<file path="config.mk">
export PLATFORM = asap7
export DESIGN_NAME = dmem_arbiter
export DESIGN_NICKNAME = d
export VERILOG_FILES = /design/src/rtl/dmem_arb_pkg.sv /design/src/rtl/dmem_arbiter_rr.sv /design/src/rtl/dmem_arbiter.sv
export SDC_FILE = /design/constraint.sdc
export NUM_CORES = 1
export LEC_CHECK = 0
export ABC_AREA = 1
export BUFFER_PORTS_ARGS = -buffer_cell BUFx2_ASAP7_75t_R
export CAP_MARGIN = 0
export CORE_MARGIN = 2
export CORE_UTILIZATION = 41
export CORNER = BC
export CTS_BUF_LIST = BUFx8_ASAP7_75t_R
export DETAILED_ROUTE_END_ITERATION = 10
export PLACE_DENSITY = 0.66
export SLEW_MARGIN = 30
export SYNTH_ARGS = -nofsm -noshare
export SYNTH_HDL_FRONTEND = slang
export SYNTH_SLANG_ARGS = --single-unit
</file>
<file path="constraint.sdc">
# times in ps, capacitances in fF
create_clock -name clk -period 545 [get_ports clk]
set_clock_uncertainty 5 [all_clocks]
set_input_delay 109 -clock clk [delete_from_list [all_inputs] [get_ports clk]]
set_output_delay 109 -clock clk [all_outputs]
set_load 3 [all_outputs]
</file>
<file path="src/rtl/dmem_arb_pkg.sv">
// Shared definitions for the data-memory arbiter: FSM encoding, port ids and
// the one-hot port helper used to build response strobes.
package dmem_arb_pkg;

    typedef enum logic [1:0] {
        ST_IDLE  = 2'd0,
        ST_ISSUE = 2'd1,
        ST_WAIT  = 2'd2,
        ST_RESP  = 2'd3
    } arb_state_t;

    localparam logic        PORT_CPU = 1'b0;
    localparam logic        PORT_DBG = 1'b1;
    localparam logic [31:0] LED_ADDR = 32'h0000_2000;

    function automatic logic [1:0] port_onehot(input logic id);
        return id ? 2'b10 : 2'b01;
    endfunction

endpackage

</file>
<file path="src/rtl/dmem_arbiter_rr.sv">
// Two-way round-robin grant: on contention the port that did not win last
// time is granted; a lone requester always wins. Output is one-hot or zero.
module rr_arbiter2 (
    input  logic [1:0] i_valid,
    input  logic       i_rr_last,
    output logic [1:0] o_grant
);

    // Grant decode from the request pair and the last winner
    always_comb begin
        o_grant = 2'b00;
        case (i_valid)
            2'b01:   o_grant = 2'b01;
            2'b10:   o_grant = 2'b10;
            2'b11:   o_grant = i_rr_last ? 2'b01 : 2'b10;
            default: o_grant = 2'b00;
        endcase
    end

endmodule

</file>
<file path="src/rtl/dmem_arbiter.sv">
// Shares the single data_mem port between the CPU (port 0) and debug/DMA
// (port 1): one access in flight, registered memory drive, one-cycle response.
module dmem_arbiter
    import dmem_arb_pkg::*;
#(
    parameter int unsigned ADDR_W   = 32,
    parameter int unsigned DATA_W   = 32,
    parameter int unsigned MAX_WAIT = 15
) (
    input  logic                clk,
    input  logic                rst_n,
    input  logic [1:0]          req_valid,
    output logic [1:0]          req_ready,
    input  logic [1:0]          req_write,
    input  logic [2*ADDR_W-1:0] req_addr,
    input  logic [2*DATA_W-1:0] req_wdata,
    input  logic [7:0]          req_sign_mask,
    output logic [1:0]          rsp_valid,
    output logic [DATA_W-1:0]   rsp_rdata,
    output logic                rsp_err,
    output logic [ADDR_W-1:0]   mem_addr,
    output logic [DATA_W-1:0]   mem_wdata,
    output logic                mem_memwrite,
    output logic                mem_memread,
    output logic [3:0]          mem_sign_mask,
    input  logic [DATA_W-1:0]   mem_rdata,
    input  logic                mem_clk_stall
);

    arb_state_t        r_state;
    logic              r_rr_last;
    logic              r_id;
    logic              r_write;
    logic [3:0]        r_wait_cnt;

    logic [1:0]        w_grant;
    logic              w_grant_id;
    logic              w_accept;
    logic              w_sel_write;
    logic [ADDR_W-1:0] w_sel_addr;
    logic [DATA_W-1:0] w_sel_wdata;
    logic [3:0]        w_sel_mask;

    rr_arbiter2 u_rr (
        .i_valid   (req_valid),
        .i_rr_last (r_rr_last),
        .o_grant   (w_grant)
    );

    // Ready is offered only while idle and out of reset, straight from the grant
    always_comb begin
        req_ready = 2'b00;
        if (rst_n && (r_state == ST_IDLE)) begin
            req_ready = w_grant;
        end else begin
            req_ready = 2'b00;
        end
    end

    // Select the fields of the granted port
    always_comb begin
        w_grant_id  = w_grant[1] ? PORT_DBG : PORT_CPU;
        w_accept    = |(req_ready & req_valid);
        w_sel_write = req_write[w_grant_id];
        w_sel_addr  = w_grant_id ? req_addr[2*ADDR_W-1:ADDR_W]   : req_addr[ADDR_W-1:0];
        w_sel_wdata = w_grant_id ? req_wdata[2*DATA_W-1:DATA_W]  : req_wdata[DATA_W-1:0];
        w_sel_mask  = w_grant_id ? req_sign_mask[7:4]            : req_sign_mask[3:0];
    end

    // Access sequencer: accept, one-cycle issue, stall tracking, response
    always_ff @(posedge clk or negedge rst_n) begin
        if (!rst_n) begin
            r_state       <= ST_IDLE;
            r_rr_last     <= 1'b1;
            r_id          <= 1'b0;
            r_write       <= 1'b0;
            r_wait_cnt    <= 4'd0;
            rsp_valid     <= 2'b00;
            rsp_rdata     <= {DATA_W{1'b0}};
            rsp_err       <= 1'b0;
            mem_addr      <= {ADDR_W{1'b0}};
            mem_wdata     <= {DATA_W{1'b0}};
            mem_memwrite  <= 1'b0;
            mem_memread   <= 1'b0;
            mem_sign_mask <= 4'd0;
        end else begin
            case (r_state)
                ST_IDLE: begin
                    if (w_accept) begin
                        r_id          <= w_grant_id;
                        r_write       <= w_sel_write;
                        r_rr_last     <= w_grant_id;
                        mem_addr      <= w_sel_addr;
                        mem_wdata     <= w_sel_wdata;
                        mem_sign_mask <= w_sel_mask;
                        mem_memread   <= ~w_sel_write;
                        mem_memwrite  <= w_sel_write;
                        r_state       <= ST_ISSUE;
                    end
                end
                ST_ISSUE: begin
                    mem_memread  <= 1'b0;
                    mem_memwrite <= 1'b0;
                    r_wait_cnt   <= 4'd0;
                    if (r_write) begin
                        r_state <= ST_WAIT;
                    end else begin
                        // Read data is captured while memread is still asserted
                        rsp_valid <= port_onehot(r_id);
                        rsp_rdata <= mem_rdata;
                        rsp_err   <= 1'b0;
                        r_state   <= ST_RESP;
                    end
                end
                ST_WAIT: begin
                    if (!mem_clk_stall) begin
                        rsp_valid  <= port_onehot(r_id);
                        rsp_rdata  <= {DATA_W{1'b0}};
                        rsp_err    <= 1'b0;
                        r_wait_cnt <= 4'd0;
                        r_state    <= ST_RESP;
                    end else if (r_wait_cnt == 4'(MAX_WAIT - 1)) begin
                        rsp_valid  <= port_onehot(r_id);
                        rsp_rdata  <= {DATA_W{1'b0}};
                        rsp_err    <= 1'b1;
                        r_wait_cnt <= 4'd0;
                        r_state    <= ST_RESP;
                    end else begin
                        r_wait_cnt <= r_wait_cnt + 4'd1;
                    end
                end
                ST_RESP: begin
                    rsp_valid  <= 2'b00;
                    rsp_rdata  <= {DATA_W{1'b0}};
                    rsp_err    <= 1'b0;
                    r_wait_cnt <= 4'd0;
                    r_state    <= ST_IDLE;
                end
                default: begin
                    r_state <= ST_IDLE;
                end
            endcase
        end
    end

endmodule

</file>
==> results of run 1 <==
## critical path: cells and delay by family, from the launching register on
| kind | cells | cell delay, ps |
|---|---|---|
| buffers and inverters | 1 | 19 |
| DFF | 1 | 69 |
| and+or+nand+nor | 3 | 69 |
## final cells by class
class | instances | area (um2) | area share
clock inverters | 13 | 0.875 | 0.00717
inverters | 152 | 6.66 | 0.0546
multi-input cells | 357 | 38.0 | 0.311
clock buffers | 18 | 3.15 | 0.0258
tie cells | 114 | 4.99 | 0.0409
repair buffers | 291 | 21.9 | 0.180
flip-flops and latches | 114 | 43.2 | 0.354
well taps | 108 | 3.15 | 0.0258
## registers in the layout, indices dropped and copies added, names as in the netlist
register,count
mem_addr,32
r_write,1
mem_sign_mask,4
rsp_rdata,32
r_state,2
r_rr_last,1
mem_memread,1
r_wait_cnt,4
rsp_err,1
rsp_valid,2
mem_memwrite,1
mem_wdata,32
r_id,1
## metrics by stage
step                      setup slack (ps)  cell area [um2]
final                                  226              122
after detailed placement               220              117
after CTS                              224              121
after global routing                   216              122
after global placement                 221              117
after floorplan                        233             96.3
## cell families (layout without fill, tap and decap cells)
group | Yosys count | in the layout | synth area share
buffers and inverters | 192 | 474 | 0.111
flip-flops | 114 | 114 | 0.473
XOR/XNOR | 3 | 3 | 0.00527
AND/OR/NAND/NOR | 162 | 162 | 0.156
AO/OA/AOI/OAI | 192 | 192 | 0.255
other | 1 | 114 | 0.000479
## cells in the mapped netlist (all sizes together), types with 2 or more instances
cell	count
AOI21	73
AND2	70
OAI21	77
INV	152
AO21	4
AND3	2
OA21	3
NOR2	5
OAI22	34
NAND2	84
BUF	40
XOR2	2
DFFASRHQN	114
## power breakdown
group          switching [W]  total (W)  internal, W  leakage (nW)
Combinational       0.000539   0.000872     0.000334          39.8
Clock               0.000129   0.000287     0.000158          3.29
Sequential         0.0000826   0.000577     0.000495          12.5
## final timing paths
check	startpoint	to	slack [ps]
max	r_state[0]	req_ready[1]	226
min	rsp_rdata[28]	rsp_rdata[28]	32
max reg2reg	r_state[0]	mem_wdata[5]	262
min reg2reg	rsp_rdata[28]	rsp_rdata[28]	32
max in group asynchronous	rst_n	r_rr_last	293
min in group asynchronous	rst_n	rsp_rdata[21]	90
## layer usage
metal | global-route usage | up-vias | part of all wire
M5 | 0.0510 | 0 | 0.10
M7 | 0 | - | 0
M6 | 0 | 0 | 0
M4 | 0.0579 | 176 | 0.14
M1 | - | 2691 | -
M3 | 0.130 | 470 | 0.40
M2 | 0.164 | 3517 | 0.35
==> reports/summary.log, run 1 <==
[cells_and_area] most used cells in the layout excluding fill and tap cells BUFx2_ASAP7_75t_R (281), INVx1_ASAP7_75t_R (154), DFFASRHQNx1_ASAP7_75t_R (114), TIEHIx1_ASAP7_75t_R (114), NAND2x1_ASAP7_75t_R (83)
[detailed_routing] M4 wire len 336 um
[detailed_routing] final routed DRC violation total 0
[global_routing] global-route total usage across every layer 0.0802
[die] area of the die 358 um2
[sta] max-slew violation count 0
[yosys] cell count after synthesis 664
[sta] Slew @ Worst Pin 174 ps
[run] maxcap violations 0
[die] Initial Util 0.422
[setup_path] CP peak stage delay 69 ps
[cells_and_area] fin util 0.563
[power] Total Power 0.00174 W
[yosys] share of flip-flops with an asynchronous set or reset after synthesis 1.00
[sta] Final Hold Fails 0
[detailed_routing] initial detailed-routing violation count 174
[cts] clock-pin slew of the registers on the worst-case setup and hold paths 11 ps
[cells_and_area] number of non-filler instances in the completed layout 1,167
[cells_and_area] Fillers 1,286
[setup_path] critical path, cell by cell NAND2x2 > NOR2x1 > AND2x2 > BUFx2
[detailed_routing] average wire per cell in the routed design 2.04 um
[detailed_routing] WL M2 840 um
[worst_hold_path] worst hold path cell count 1
[cts] TritonCTS clock tree done
[yosys] synthesized cell area 91.4 um2
[cts] CTS Buf Count 17
[cts] CTS Hold Bufs 0
[detailed_routing] M3 routed wirelength 959 um
[setup_path] Worst Setup End Kind primary output
[yosys] Synth top area share 0.473
[power] largest voltage drop on the vdd net 3.28 mV
[detailed_routing] Detailed Routing Iterations Pass 1 3
[cts] clock tree sinks 114
[setup_path] classification of the worst setup path register to primary output
[die] Core Footprint 217 um2
[placement] placed insts 1,134
[sta] post-layout min period 319 ps
[cells_and_area] Diodes inserted 0
[cts] Setup Fix Bufs, Post-CTS 0
[status] result of the run completed
[yosys] Area contributors post-synth DFFASRHQNx1_ASAP7_75t_R (47%), OAI21x1_ASAP7_75t_R (9.8%), AOI21x1_ASAP7_75t_R (9.3%), NAND2x1_ASAP7_75t_R (7.9%), INVx1_ASAP7_75t_R (7.2%)
[yosys] most used flip-flop cell after synthesis DFFASRHQNx1_ASAP7_75t_R
[detailed_routing] via count of the routed design 6,854
[cts] clock latency reported for the late side of the worst-skew pair 46 ps
[sta] fraction of the cycle the final worst path needs 0.585
[yosys] post-synth cell types 22
[global_routing] vias in the first global route 6,530
[worst_hold_path] min-delay worst type register to register
[cells_and_area] share of final-layout standard cells stronger than drive strength 1 0.375
[yosys] Synthesis Warnings 1
[cts] depth of the CTS H-tree 4
[sta] Slew headroom 0.455
[die] placement row count 54
[sta] RSZ-0062 raised after global routing false
[detailed_routing] via density per instance 5.87
[setup_path] worst-case reg-to-reg path depth 7
[cells_and_area] most common library cell in the layout ignoring fill and taps BUFx2_ASAP7_75t_R
[cts] maximum number of buffers from clock root to sink 2
[global_routing] Remaining Overflow, GRT 0
[yosys] average cell area after synthesis 0.138 um2
[setup_path] CP startpoint kind register
[detailed_routing] Routed Wire Length 2380 um
[cts] buffer type at the clock tree root BUFx8_ASAP7_75t_R
[detailed_routing] Final ANT Viol Nets 0
[placement] total of buffers placed on input and output ports 281
[power] standby leakage power 55.6 nW
[die] I/O pin count 282
[setup_path] required time worst endpoint 431 ps
[global_routing] global-route wire length before repair 3670 um
[setup_path] Slowest-stage cell, CP DFFASRHQNx1_ASAP7_75t_R
[sta] final hold slack 32.3 ps
[setup_path] data arrival time of the worst path 205 ps
[cts] number of cells upsized or downsized after cts 0
[placement] post-detail-place hpwl 1890 um
[sta] max frequency 3.13 GHz
[power] total power per unit cell area 14,200 nW/um2
[yosys] Yosys reg bits 114
[setup_path] maximum fanout count along the critical path 9
[sta] post-route setup TNS 0 ps
[cells_and_area] Final #Nets 1,222
[yosys] Synth area leader DFFASRHQNx1_ASAP7_75t_R
[global_routing] largest net degree at the start of global routing 108
[placement] final RePlAce weighted congestion 0.555
[yosys] sequential element share of the synthesized area 0.473
[die] width of the die 18.9 um
[die] vertical extent of the die 18.9 um
[sta] # setup viols final 0
[cells_and_area] synth-to-layout area growth 33.5%
No activity file was read; power rests on OpenSTA's default activity.
==> inputs of run 2 (changes only) <==
Clock period 545 ps to 310 ps, I/O delays scaled along.
==> reports/summary.log, run 2 (synthesis results as in run 1) <==
[die] width of the die 18.9 um [unchanged]
[run] maxcap violations 0 [unchanged]
[cells_and_area] registers with the most flip-flops mem_addr: 32 flops, mem_wdata: 32 flops, rsp_rdata: 32 flops
[detailed_routing] final routed DRC violation total 0 [unchanged]
[sta] final hold slack 20.7 ps [-11.5 ps]
[cells_and_area] fin util 0.565 [+0.00155]
[detailed_routing] M3 routed wirelength 902 um [-5.9%]
[detailed_routing] via count of the routed design 6,847 [-0.10%]
[power] switching power total 0.00133 W [+78%]
[cts] CTS Hold Bufs 0 [unchanged]
[worst_hold_path] worst hold path cell count 3 [+2]
[setup_path] data arrival time of the worst path 204 ps [about the same]
[cts] Setup Fix Bufs, Post-CTS 0 [unchanged]
[detailed_routing] Detailed Routing Iterations Pass 1 2 [-1]
[cts] clock tree sinks 114 [unchanged]
[sta] RSZ-0062 raised after global routing false
[power] sequential fraction of design power 0.330 [-0.002]
[placement] final RePlAce weighted congestion 0.547 [-1.5%]
[cts] depth of the CTS H-tree 4 [unchanged]
[cells_and_area] share of final-layout standard cells stronger than drive strength 1 0.378 [+0.00342]
[cts] clock-pin slew of the registers on the worst-case setup and hold paths 13 ps [+2 ps]
[setup_path] Reg2Reg Capture Point mem_addr[31]
[detailed_routing] Final ANT Viol Nets 0 [unchanged]
[detailed_routing] M4 wire len 358 um [+6.5%]
[power] standby leakage power 55.9 nW [+0.69%]
[placement] post-detail-place hpwl 1860 um [-1.8%]
[cts] clock latency reported for the late side of the worst-skew pair 46 ps [about the same]
[sta] fraction of the cycle the final worst path needs 0.874
[setup_path] classification of the worst setup path register to primary output
[cts] number of cells upsized or downsized after cts 0 [unchanged]
[power] fraction of power consumed by the clock network 0.172 [+0.007]
[sta] Slew @ Worst Pin 162 ps [-12.6 ps]
[setup_path] CP startpoint kind register
[die] area of the die 358 um2 [unchanged]
[power] switching part of the total 0.434 [+0.00230]
[global_routing] largest net degree at the start of global routing 115 [+6.5%]
[setup_path] Slowest-stage cell, CP DFFASRHQNx1_ASAP7_75t_R
[worst_hold_path] min-delay worst type input port to register
[setup_path] worst-case reg-to-reg path depth 6 [-1]
[cells_and_area] Final #Nets 1,223 [+0.082%]
[global_routing] Remaining Overflow, GRT 0 [unchanged]
[sta] post-route setup TNS 0 ps [unchanged]
[cts] CTS Buf Count 17 [unchanged]
[worst_hold_path] startpoint of the worst hold path mem_rdata[23]
[die] placement row count 54 [unchanged]
[sta] post-layout min period 271 ps
[cells_and_area] most common library cell in the layout ignoring fill and taps BUFx2_ASAP7_75t_R
[setup_path] Worst Setup End Kind primary output
[detailed_routing] via density per instance 5.86 [-0.19%]
[worst_hold_path] worst-case hold path end point rsp_rdata[23]
[power] total power per unit cell area 25,100 nW/um2 [+76%]
[setup_path] setup slack of the most critical reg-to-reg path 70 ps [-193 ps]
[setup_path] CP peak stage delay 69 ps [about the same]
[setup_path] required time worst endpoint 243 ps [-188 ps]
[power] combinational fraction of design power 0.498 [-0.004]
[cells_and_area] synth-to-layout area growth 33.9%
[die] Initial Util 0.422 [unchanged]
[die] I/O pin count 282 [unchanged]
[setup_path] Bufs and invs on worst path 1 [unchanged]
[detailed_routing] average wire per cell in the routed design 1.99 um [-2.4%]
[global_routing] global-route wire length before repair 3560 um [-3.0%]
[sta] max-slew violation count 0 [unchanged]
[detailed_routing] initial detailed-routing violation count 117 [-33%]
[cts] TritonCTS clock tree done
[die] Core Footprint 217 um2 [unchanged]
[cells_and_area] most used cells in the layout excluding fill and tap cells BUFx2_ASAP7_75t_R (281), INVx1_ASAP7_75t_R (151), DFFASRHQNx1_ASAP7_75t_R (114), TIEHIx1_ASAP7_75t_R (114), NAND2x1_ASAP7_75t_R (83)
[cts] buffer type at the clock tree root BUFx8_ASAP7_75t_R
[die] vertical extent of the die 18.9 um [unchanged]
[sta] Final Hold Fails 0 [unchanged]
[power] Internal Dissipation 0.00174 W [+76%]
[setup_path] beginning of the critical path r_state[0]
[detailed_routing] WL M2 820 um [-2.4%]
[cts] maximum number of buffers from clock root to sink 2 [unchanged]
[status] result of the run completed
[sta] Slew headroom 0.494 [+0.0392]
[detailed_routing] Routed Wire Length 2320 um [-2.3%]
[cells_and_area] Diodes inserted 0 [unchanged]
[setup_path] kind of cell adding the most delay to the critical path flip-flops
[setup_path] critical path, cell by cell NAND2x2 > NOR2x1 > AND2x2 > BUFx2
[setup_path] maximum fanout count along the critical path 9 [unchanged]
[placement] total of buffers placed on input and output ports 281 [unchanged]
[power] largest voltage drop on the vdd net 6.34 mV [+93%]
[global_routing] vias in the first global route 6,374 [-2.4%]
[sta] # setup viols final 0 [unchanged]
[global_routing] global-route total usage across every layer 0.0780 [-0.00215]
[setup_path] source of the worst register-to-register timing path r_rr_last
[sta] max frequency 3.69 GHz
[run 2: cell count changes in the layout (fill, tap and decap cells not counted), sizes merged]
cell  previous run  this run
BUF            309       310
[run 2: worst max path at each step]
stage	to	slack [ps]	cells after the start
after floorplan	req_ready[1]	92	5
after global placement	mem_wdata[28]	79	7
after detailed placement	mem_wdata[30]	75	7
after CTS	req_ready[1]	37	4
after global routing	req_ready[1]	28	4
final	req_ready[1]	39	4
[run 2: worst reg2reg max path: cells and delay by family (launching register included)]
| family | cells | stage delay (ps) |
|---|---|---|
| flops | 1 | 50 |
| compound gates | 3 | 91 |
| buf+inv | 3 | 80 |
[run 2: per-layer routing]
layer  vias up  track usage  part of all wire
M6           0            0                 0
M3         468        0.123              0.39
M5           0       0.0506              0.10
M4         186       0.0624              0.15
M1        2693            -                 -
M2        3500        0.157              0.35
M7           -            0                 0
[run 2: metrics by stage]
stage	instance area, um2	worst slack (ps)	total power [W]	std cells
6_report	122	39.0	0.00307	1168
5_1_grt	122	28.0	0.00320	1168
4_1_cts	122	37.1	0.00310	1167
3_5_place_dp	118	74.5	0.00257	1136
3_3_place_gp	118	78.6	0.00256	1136
2_1_floorplan	96.3	91.7	0.00215	777
[run 2: power groups by stage]
stage	registers [W]	clock network, W	logic (W)
2_1_floorplan	0.000998	0	0.00116
3_3_place_gp	0.00102	0	0.00154
3_5_place_dp	0.00103	0	0.00154
4_1_cts	0.00102	0.000537	0.00155
5_1_grt	0.00103	0.000554	0.00161
6_report	0.00101	0.000527	0.00153
[run 2: final cells by class]
| type | count | area [um2] |
|---|---|---|
| inverters | 152 | 6.66 |
| well taps | 108 | 3.15 |
| flip-flops and latches | 114 | 43.2 |
| repair buffers | 292 | 22.1 |
| clock buffers | 18 | 3.15 |
| tie cells | 114 | 4.99 |
| clock inverters | 13 | 1.06 |
| fillers | 1231 | 94.2 |
| multi-input cells | 357 | 38.0 |
==> inputs of run 3 (changes only) <==
Settings changed: CELL_PAD_IN_SITES_DETAIL_PLACEMENT set to 0, CELL_PAD_IN_SITES_GLOBAL_PLACEMENT set to 2, CORE_UTILIZATION 41 to 32, PLACE_DENSITY 0.66 to 0.81.
==> reports/summary.log, run 3 (synthesis results as in run 1) <==
[placement] final RePlAce weighted congestion 0.541 [-0.99%]
[cells_and_area] multi-input logic area 38.0 um2 [unchanged]
[global_routing] largest net degree at the start of global routing 115 [unchanged]
[setup_path] Worst Setup End Kind primary output
[cts] clock latency reported for the late side of the worst-skew pair 48 ps [+2 ps]
[setup_path] CP startpoint kind register
[die] Core Footprint 277 um2 [+28%]
[sta] max frequency 3.67 GHz [-0.46%]
[cells_and_area] Final #Nets 1,229 [+0.49%]
[cts] depth of the CTS H-tree 4 [unchanged]
[sta] fraction of the cycle the final worst path needs 0.878 [+0.00406]
[run] maxcap violations 0 [unchanged]
[setup_path] Bufs and invs on worst path 1 [unchanged]
[setup_path] maximum fanout count along the critical path 9 [unchanged]
[cts] CTS Hold Bufs 0 [unchanged]
[power] total power per unit cell area 25,200 nW/um2 [+0.52%]
[setup_path] kind of cell adding the most delay to the critical path flip-flops
[cts] clock tree sinks 114 [unchanged]
[cts] buffer type at the clock tree root BUFx8_ASAP7_75t_R
[detailed_routing] via density per instance 5.73 [-2.3%]
[sta] RSZ-0062 raised after global routing false
[detailed_routing] Detailed Routing Iterations Pass 1 4 [+2]
[die] Initial Util 0.330 [-0.0917]
[sta] post-route setup TNS 0 ps [unchanged]
[cells_and_area] Fillers 1,549 [+26%]
[sta] Slew headroom 0.390 [-0.104]
[detailed_routing] average wire per cell in the routed design 2.09 um [+5.2%]
[cts] number of cells upsized or downsized after cts 0 [unchanged]
[detailed_routing] Final ANT Viol Nets 0 [unchanged]
[sta] Slew @ Worst Pin 195 ps [+33.2 ps]
[setup_path] Slowest-stage cell, CP DFFASRHQNx1_ASAP7_75t_R
[setup_path] CP peak stage delay 69 ps [about the same]
[cells_and_area] Diodes inserted 0 [unchanged]
[cells_and_area] most used cells in the layout excluding fill and tap cells BUFx2_ASAP7_75t_R (281), INVx1_ASAP7_75t_R (151), DFFASRHQNx1_ASAP7_75t_R (114), TIEHIx1_ASAP7_75t_R (114), NAND2x1_ASAP7_75t_R (83)
[cts] Setup Fix Bufs, Post-CTS 0 [unchanged]
[detailed_routing] via count of the routed design 6,812 [-0.51%]
[cells_and_area] synth-to-layout area growth 35.6%
[die] vertical extent of the die 20.9 um [+10%]
[setup_path] required time worst endpoint 243 ps [about the same]
[worst_hold_path] min-delay worst type input port to register
[sta] post-layout min period 272 ps [+1.26 ps]
[sta] Final Hold Fails 0 [unchanged]
[detailed_routing] Routed Wire Length 2490 um [+7.1%]
[setup_path] critical path, cell by cell NAND2x2 > NOR2x1 > AND2x2 > BUFx2
[cts] TritonCTS clock tree done
[sta] max-slew violation count 0 [unchanged]
[sta] # setup viols final 0 [unchanged]
[status] result of the run completed
[die] area of the die 437 um2 [+22%]
[placement] post-detail-place hpwl 1990 um [+7.2%]
[power] Total Power 0.00312 W [+1.8%]
[cts] CTS Buf Count 17 [unchanged]
[cells_and_area] registers with the most flip-flops mem_addr: 32 flops, mem_wdata: 32 flops, rsp_rdata: 32 flops
[detailed_routing] initial detailed-routing violation count 101 [-14%]
[global_routing] Remaining Overflow, GRT 0 [unchanged]
[power] standby leakage power 57.2 nW [+2.2%]
[setup_path] data arrival time of the worst path 205 ps [about the same]
[cells_and_area] most common library cell in the layout ignoring fill and taps BUFx2_ASAP7_75t_R
[detailed_routing] M3 routed wirelength 962 um [+6.7%]
[setup_path] classification of the worst setup path register to primary output
[placement] total of buffers placed on input and output ports 281 [unchanged]
[global_routing] global-route wire length before repair 3770 um [+5.9%]
[die] width of the die 20.9 um [+10%]
[cts] maximum number of buffers from clock root to sink 2 [unchanged]
[power] largest voltage drop on the vdd net 5.50 mV [-13%]
[global_routing] global-route total usage across every layer 0.0696 [-0.00839]
[detailed_routing] WL M2 870 um [+6.1%]
[global_routing] vias in the first global route 6,576 [+3.2%]
[detailed_routing] final routed DRC violation total 0 [unchanged]
[die] I/O pin count 282 [unchanged]
[cts] clock-pin slew of the registers on the worst-case setup and hold paths 12 ps [about the same]
[die] placement row count 61 [+13%]
[cells_and_area] Storage cell area 43.2 um2 [unchanged]
[cells_and_area] share of final-layout standard cells stronger than drive strength 1 0.382 [+0.00408]
[detailed_routing] M4 wire len 406 um [+13%]
## run 3: changes by cell type in the layout (fill, tap and decap cells not counted), sizes merged
cell	delta
BUF	+7
CKINVDC	+1
INV	-1
## run 3: final timing paths
path / from / end / slack, ps / depth (start not counted)
setup / recovery: r_state[0] / req_ready[1] / 38 / 4
hold / removal: mem_rdata[30] / rsp_rdata[30] / 20 / 3
setup reg to reg: r_state[0] / mem_addr[19] / 74 / 6
hold reg to reg: rsp_rdata[23] / rsp_rdata[23] / 32 / 1
max in group asynchronous: rst_n / mem_wdata[25] / 193 / 3
min in group asynchronous: rst_n / rsp_rdata[0] / 26 / 2
## run 3: cell type report
class | count | share of cell area
tap | 122 | 0.0287
timing repair buffer | 298 | 0.183
clock inverter | 13 | 0.0115
inverter | 152 | 0.0538
tie | 114 | 0.0403
sequential | 114 | 0.349
clock buffer | 19 | 0.0268
multi-input combinational | 357 | 0.307
## run 3: per-stage QoR
step / setup WS (ps) / hold WS, ps / utilization / cell area (um2) / instances
CTS: 35.5 / 17.4 / 0.447 / 124 / 1188
detailed placement: 75.1 / 32.4 / 0.429 / 119 / 1156
global route: 27.0 / 16.4 / 0.448 / 124 / 1189
global placement: 78.1 / 32.1 / 0.429 / 119 / 1156
finish: 37.7 / 19.9 / 0.448 / 124 / 1189
floorplan: 91.7 / 31.2 / - / 96.3 / 777
## run 3: power by group
group	internal (W)	leakage (nW)	total, W	switching (W)
Sequential	0.000869	12.5	0.00101	0.000143
Clock	0.000304	3.83	0.000566	0.000262
Combinational	0.000592	40.8	0.00155	0.000953
Total	0.00176	57.2	0.00312	0.00136
## run 3: tightest hold or removal path, cell delays in order
cell                 delay (ps)
BUFx2_ASAP7_75t_R            10
INVx1_ASAP7_75t_R             6
OAI22x1_ASAP7_75t_R           6
## run 3: routing by layer
metal,share of wire,vias up,track usage
M1,-,2706,-
M3,0.39,456,0.113
M2,0.35,3466,0.139
M6,0,0,0
M5,0.099,0,0.0396
M4,0.16,184,0.0582
M7,0,-,0
